## config.mk

```make
export PLATFORM = asap7
export DESIGN_NAME = apb_slave_bank
export DESIGN_NICKNAME = d
export VERILOG_FILES = /design/src/rtl/apb_slave_bank.sv
export SDC_FILE = /design/constraint.sdc
export NUM_CORES = 2
export LEC_CHECK = 0
export BUFFER_PORTS_ARGS = -buffer_cell BUFx2_ASAP7_75t_R
export CORE_ASPECT_RATIO = 1.1
export CORE_UTILIZATION = 60
export CORNER = BC
export DETAILED_ROUTE_END_ITERATION = 10
export GPL_TIMING_DRIVEN = 0
export PLACE_DENSITY = 0.89
export RECOVER_POWER = 50
export SLEW_MARGIN = 20
export SYNTH_ARGS = -nofsm -noshare
export SYNTH_HDL_FRONTEND = slang
export SYNTH_SLANG_ARGS = --single-unit
```

## constraint.sdc

```tcl
# times in ps, capacitances in fF
create_clock -name hclk -period 320 [get_ports hclk]
set_clock_uncertainty 5 [all_clocks]
set_input_delay 16 -clock hclk [delete_from_list [all_inputs] [get_ports hclk]]
set_output_delay 16 -clock hclk [all_outputs]
set_load 1 [all_outputs]
```

## src/rtl/apb_slave_bank.sv

```systemverilog
// APB2 slave with three register regions (one per psel bit), protocol-violation
// detection and saturating transfer counters.
//
// state  | meaning
// IDLE   | no transfer in flight; waiting for a clean setup phase
// SETUP  | setup captured; expecting a matching enable cycle next
// ACCESS | enable cycle accepted; next edge behaves like IDLE
module apb_slave_bank #(
    parameter int WORDS = 16
) (
    input  logic        hclk,
    input  logic        hresetn,
    input  logic [2:0]  psel,
    input  logic        penable,
    input  logic        pwrite,
    input  logic [31:0] paddr,
    input  logic [31:0] pwdata,
    output logic [31:0] pr_data,
    input  logic        err_clr,
    output logic        prot_err,
    output logic [15:0] wr_count,
    output logic [15:0] rd_count
);

    localparam int IW = $clog2(WORDS);

    typedef enum logic [1:0] {IDLE, SETUP, ACCESS} state_t;

    state_t      state_q, state_d;
    logic [2:0]  sel_q, sel_d;
    logic [31:0] addr_q, addr_d;
    logic        write_q, write_d;
    logic [31:0] wdata_q, wdata_d;
    logic [31:0] pr_data_q, pr_data_d;
    logic        prot_err_q, prot_err_d;
    logic [15:0] wr_count_q, wr_count_d;
    logic [15:0] rd_count_q, rd_count_d;
    logic [31:0] mem_q [0:2][WORDS];
    logic [31:0] mem_d [0:2][WORDS];

    logic          multi_sel;
    logic          one_sel;
    logic          err;
    logic [IW-1:0] idx_in;
    logic [IW-1:0] idx_cap;

    function automatic logic [1:0] region_of(input logic [2:0] s);
        return s[2] ? 2'd2 : (s[1] ? 2'd1 : 2'd0);
    endfunction

    assign multi_sel = (psel & (psel - 3'd1)) != 3'd0;
    assign one_sel   = (psel != 3'd0) && !multi_sel;
    assign idx_in    = paddr[IW+1:2];
    assign idx_cap   = addr_q[IW+1:2];

    always_comb begin
        state_d    = state_q;
        sel_d      = sel_q;
        addr_d     = addr_q;
        write_d    = write_q;
        wdata_d    = wdata_q;
        pr_data_d  = pr_data_q;
        wr_count_d = wr_count_q;
        rd_count_d = rd_count_q;
        mem_d      = mem_q;
        err        = 1'b0;

        case (state_q)
            SETUP: begin
                if (penable && psel == sel_q && paddr == addr_q && pwrite == write_q) begin
                    state_d = ACCESS;
                    if (write_q) begin
                        mem_d[region_of(sel_q)][idx_cap] = wdata_q;
                        wr_count_d = (wr_count_q == 16'hFFFF) ? wr_count_q : wr_count_q + 16'd1;
                    end else begin
                        rd_count_d = (rd_count_q == 16'hFFFF) ? rd_count_q : rd_count_q + 16'd1;
                    end
                end else begin
                    err = 1'b1;
                end
            end
            default: begin
                // IDLE and the cycle after ACCESS share the same entry rules
                state_d   = IDLE;
                pr_data_d = 32'h0;
                if (multi_sel || (penable && (psel != 3'd0 || state_q == ACCESS))) begin
                    err = 1'b1;
                end else if (one_sel) begin
                    state_d   = SETUP;
                    sel_d     = psel;
                    addr_d    = paddr;
                    write_d   = pwrite;
                    wdata_d   = pwdata;
                    pr_data_d = pwrite ? 32'h0 : mem_q[region_of(psel)][idx_in];
                end
            end
        endcase

        if (err) begin
            state_d   = IDLE;
            pr_data_d = 32'h0;
        end

        prot_err_d = err ? 1'b1 : (err_clr ? 1'b0 : prot_err_q);
    end

    always_ff @(posedge hclk) begin
        if (!hresetn) begin
            state_q    <= IDLE;
            sel_q      <= 3'b000;
            addr_q     <= 32'h0;
            write_q    <= 1'b0;
            wdata_q    <= 32'h0;
            pr_data_q  <= 32'h0;
            prot_err_q <= 1'b0;
            wr_count_q <= 16'h0;
            rd_count_q <= 16'h0;
            for (int r = 0; r < 3; r++) begin
                for (int w = 0; w < WORDS; w++) begin
                    mem_q[r][w] <= 32'h0;
                end
            end
        end else begin
            state_q    <= state_d;
            sel_q      <= sel_d;
            addr_q     <= addr_d;
            write_q    <= write_d;
            wdata_q    <= wdata_d;
            pr_data_q  <= pr_data_d;
            prot_err_q <= prot_err_d;
            wr_count_q <= wr_count_d;
            rd_count_q <= rd_count_d;
            mem_q      <= mem_d;
        end
    end

    assign pr_data  = pr_data_q;
    assign prot_err = prot_err_q;
    assign wr_count = wr_count_q;
    assign rd_count = rd_count_q;

endmodule

```

==> PnR_summary.wiki <==
{| class="wikitable"
! Metric !! Value
|-
| Status || finished, violations left
|-
| Violated checks || negative setup slack
|-
| Clock buffer depth || 3
|-
| Vias per Instance || 10.6
|-
| Gate count of the mapped netlist || 9949
|-
| Synth top area share || 41.3%
|-
| Cell types with the largest area share after synthesis || DFFHQNx1, AND3x1, AO21x1
|-
| Worst supply voltage drop on vdd || 7700 µV
|-
| Combinational group share of total power || 11.7%
|-
| Sequential element share of the synthesized area || 41.3%
|-
| Detailed-router iteration count before antenna repair || 9
|-
| Cells on Worst Hold Path || 6
|-
| CTS H-tree depth || 3
|-
| Half-perimeter wire length after placement || 41100 µm
|-
| DRC Markers || 0
|-
| GRT Resource Usage Total || 29.3%
|-
| Leakage component of the power || 921 nW
|-
| Routability congestion estimate || 0.963
|-
| Sequential cell fraction of total power || 46.4%
|-
| Tightest slew margin relative to the limit || 52.5%
|-
| Achievable frequency || 2950 MHz
|-
| Kind of start point of the critical path || register
|-
| Die extent in y || 48.5 µm
|-
| Category of the most critical setup path || register to register
|-
| Slew Viols, Final || 0
|-
| Floorplan die width || 44.3 µm
|-
| Antenna fix cells || 0
|-
| Site row count || 171
|-
| Placeable Area || 1950 µm²
|-
| Clock tree from TritonCTS || done
|-
| Most frequent standard cell in the layout excluding fill and tap cells || DFFHQNx1
|-
| Share of the cycle needed by the critical path after routing || 106%
|-
| Leading cell types in the layout, fill and taps excluded || DFFHQNx1, INVx1, AND3x1
|-
| P_int || 12.6 mW
|-
| Grt ovf || 0
|-
| Switching power total || 4.41 mW
|-
| Total count of hold-check failures in the final report || 0
|-
| Total via count in the routed design || 116482
|-
| Total nets after synthesis || 10021
|-
| Maximum Capacitance Violations || 0
|-
| Setup repair after global routing missed its margin || true
|-
| Number of nets with antenna violations after routing || 0
|-
| Transition at the pin with the smallest max-transition slack || 152 ps
|-
| Clock share of power || 41.9%
|-
| Nature of the critical path endpoint || register
|-
| Worst min path class || input port to register
|-
| Number of register bits inferred by synthesis || 1671
|-
| Final #Nets || 10600
|-
| Clock transition at the registers of the reported paths || 21 ps
|-
| Switching power share of the total || 25.9%
|-
| Final period demand of the worst path || 339 ps
|-
| Library cell with the largest summed area after synthesis || DFFHQNx1
|-
| PD cells || 13300 nW/µm²
|-
| Violation count after the first detailed-route iteration || 5302
|-
| Starting utilization of the core area || 60.5%
|-
| Global-route wire length before repair || 70700 µm
|-
| Area growth from synthesis to final layout || 8.57%
|-
| Length in cells of the worst reg-to-reg path || 11
|-
| Area of the die || 2150 µm²
|-
| Clock sink count || 1671
|-
| Number of I/O port buffers || 132
|-
| Wire length after detailed routing || 56300 µm
|-
| I/O Pins || 137
|-
| Via count of the first global-routing pass || 92770
|-
| Post-route setup slack || -18.6 ps
|-
| Power after layout || 17.1 mW
|-
| Per-cell routed wire length || 5.11 µm
|-
| Maximum number of pins on one net before global-route repair || 29
|-
| Yosys warning total || 1
|-
| Signal arrival time at the worst endpoint || 406 ps
|-
| Required @ worst endpoint || 388 ps
|-
| Clock latency reported for the late side of the worst-skew pair || 88 ps
|-
| Number of distinct library cells after synthesis || 50
|-
| Mean post-synth cell area || 0.118 µm²
|-
| Total cell area at the placement stage || 1200 µm²
|-
| Area of the mapped netlist || 1180 µm²
|-
| Share of cells above drive strength 1 || 28.4%
|-
| Number of buffers added by the clock tree synthesis step || 81
|-
| Finished Cell Area || 1280 µm²
|-
| Root cell of the clock tree || BUFx16f
|-
| Maximum fanout along the worst path || 10
|-
| Number of failing setup endpoints in the final timing report || 1019
|}
==> registers in the layout, summed over array words and instances, names as in the netlist <==
| name | cells |
|---|---|
| sel_q | 3 |
| prot_err | 1 |
| mem_q | 1536 |
| rd_count | 16 |
| state_q | 2 |
| wdata_q | 32 |
| wr_count | 16 |
| write_q | 1 |
| pr_data | 32 |
| addr_q | 32 |
==> stage by stage <==
stage / TNS (ps) / worst slack, ps / hold slack, ps / util [%] / instances
after floorplan: 0 / 40.7 / 17.5 / - / 9949
after global placement: -5472 / -49.0 / 30.4 / 61.6 / 10509
after detailed placement: -7534 / -53.3 / 30.6 / 61.6 / 10509
after CTS: -3.29 / -1.24 / 0.00763 / 65.2 / 10987
after global routing: -171 / -4.41 / 4.93 / 65.6 / 11015
final: -5257 / -18.6 / 6.65 / 65.6 / 11015
==> cells in the mapped netlist (all sizes together) <==
cell    number
AND4        15
OR2         22
OAI22        7
AO221       16
OA222       21
AO33         2
OR3        217
AO22        14
BUF        973
NOR2        74
XNOR2        3
AND3      1547
AOI221       1
OA211      625
AO21      1759
AOI211       3
OA21       123
OR5         12
OAI21      127
AND2       241
AO222       11
OA22         3
INV       1573
DFFHQN    1671
OR4        136
NAND3       25
AOI21       21
NOR3         3
AO31         1
AO32        34
NAND2      614
AND5        15
AOI22       25
XOR2        15
==> area by class of cell <==
class                   instances  area, µm²
fillers                      8604        670
well taps                     428       12.5
flip-flops and latches       1671        487
clock inverters                22       2.70
inverters                    1573       68.8
clock buffers                 120       43.3
multi-input cells            5732        549
repair buffers                497       37.2
plain buffers                 972       78.8
==> worst paths after layout <==
check,startpoint,to,slack [ps]
worst max register to register,addr_q[2],mem_q[1259],-19
worst max-delay path,addr_q[2],mem_q[1259],-19
worst min register to register,wr_count[3],wr_count[3],35
worst min-delay path,pwrite,pr_data[13],7
==> cell families (layout without fill, tap and decap cells) <==
logic type	after synthesis	after routing	share of synthesized area, %
AO/OA/AOI/OAI	2793	2793	23.8
XOR/XNOR	18	18	0.249
buffers and inverters	2546	3184	12.3
flip-flops	1671	1671	41.3
AND/OR/NAND/NOR	2921	2921	22.4
==> critical path, stage by stage (launching register included) <==
cell      delay, ps
DFFHQNx1         43
BUFx6f           18
XOR2x2           22
AND4x1           18
AND3x4           25
AND3x4           22
BUFx6f           18
BUFx10           21
NAND3x2          44
BUFx4f           26
AND3x1           19
AO21x1           12
==> timing repair <==
action / CTS / global route
pin swaps: 0 / 46
setup buffers: 2 / 14
hold buffers: 335 / 0
resized for setup: 23 / 164
gates cloned: 0 / 14
endpoints found under the hold margin: 288 / 0
setup endpoints to repair: 1031 / 1350
==> metal layers <==
metal	GRT usage (%)	up-vias	wire, µm
M7	1.10	-	537
M6	2.05	274	1760
M5	23.1	1426	8120
M4	25.4	6213	13400
M3	51.2	18327	21900
M2	45.7	55897	10500
M1	-	34345	-
==> power groups by stage <==
stage	Combinational (mW)	Sequential [mW]	Clock, mW
final	2.00	7.91	7.14
after global routing	1.89	7.91	7.12
after CTS	1.79	7.93	6.91
after detailed placement	1.69	8.19	0
after global placement	1.68	8.19	0
after floorplan	1.12	8.19	0
Power figures use the tool's default switching activity.
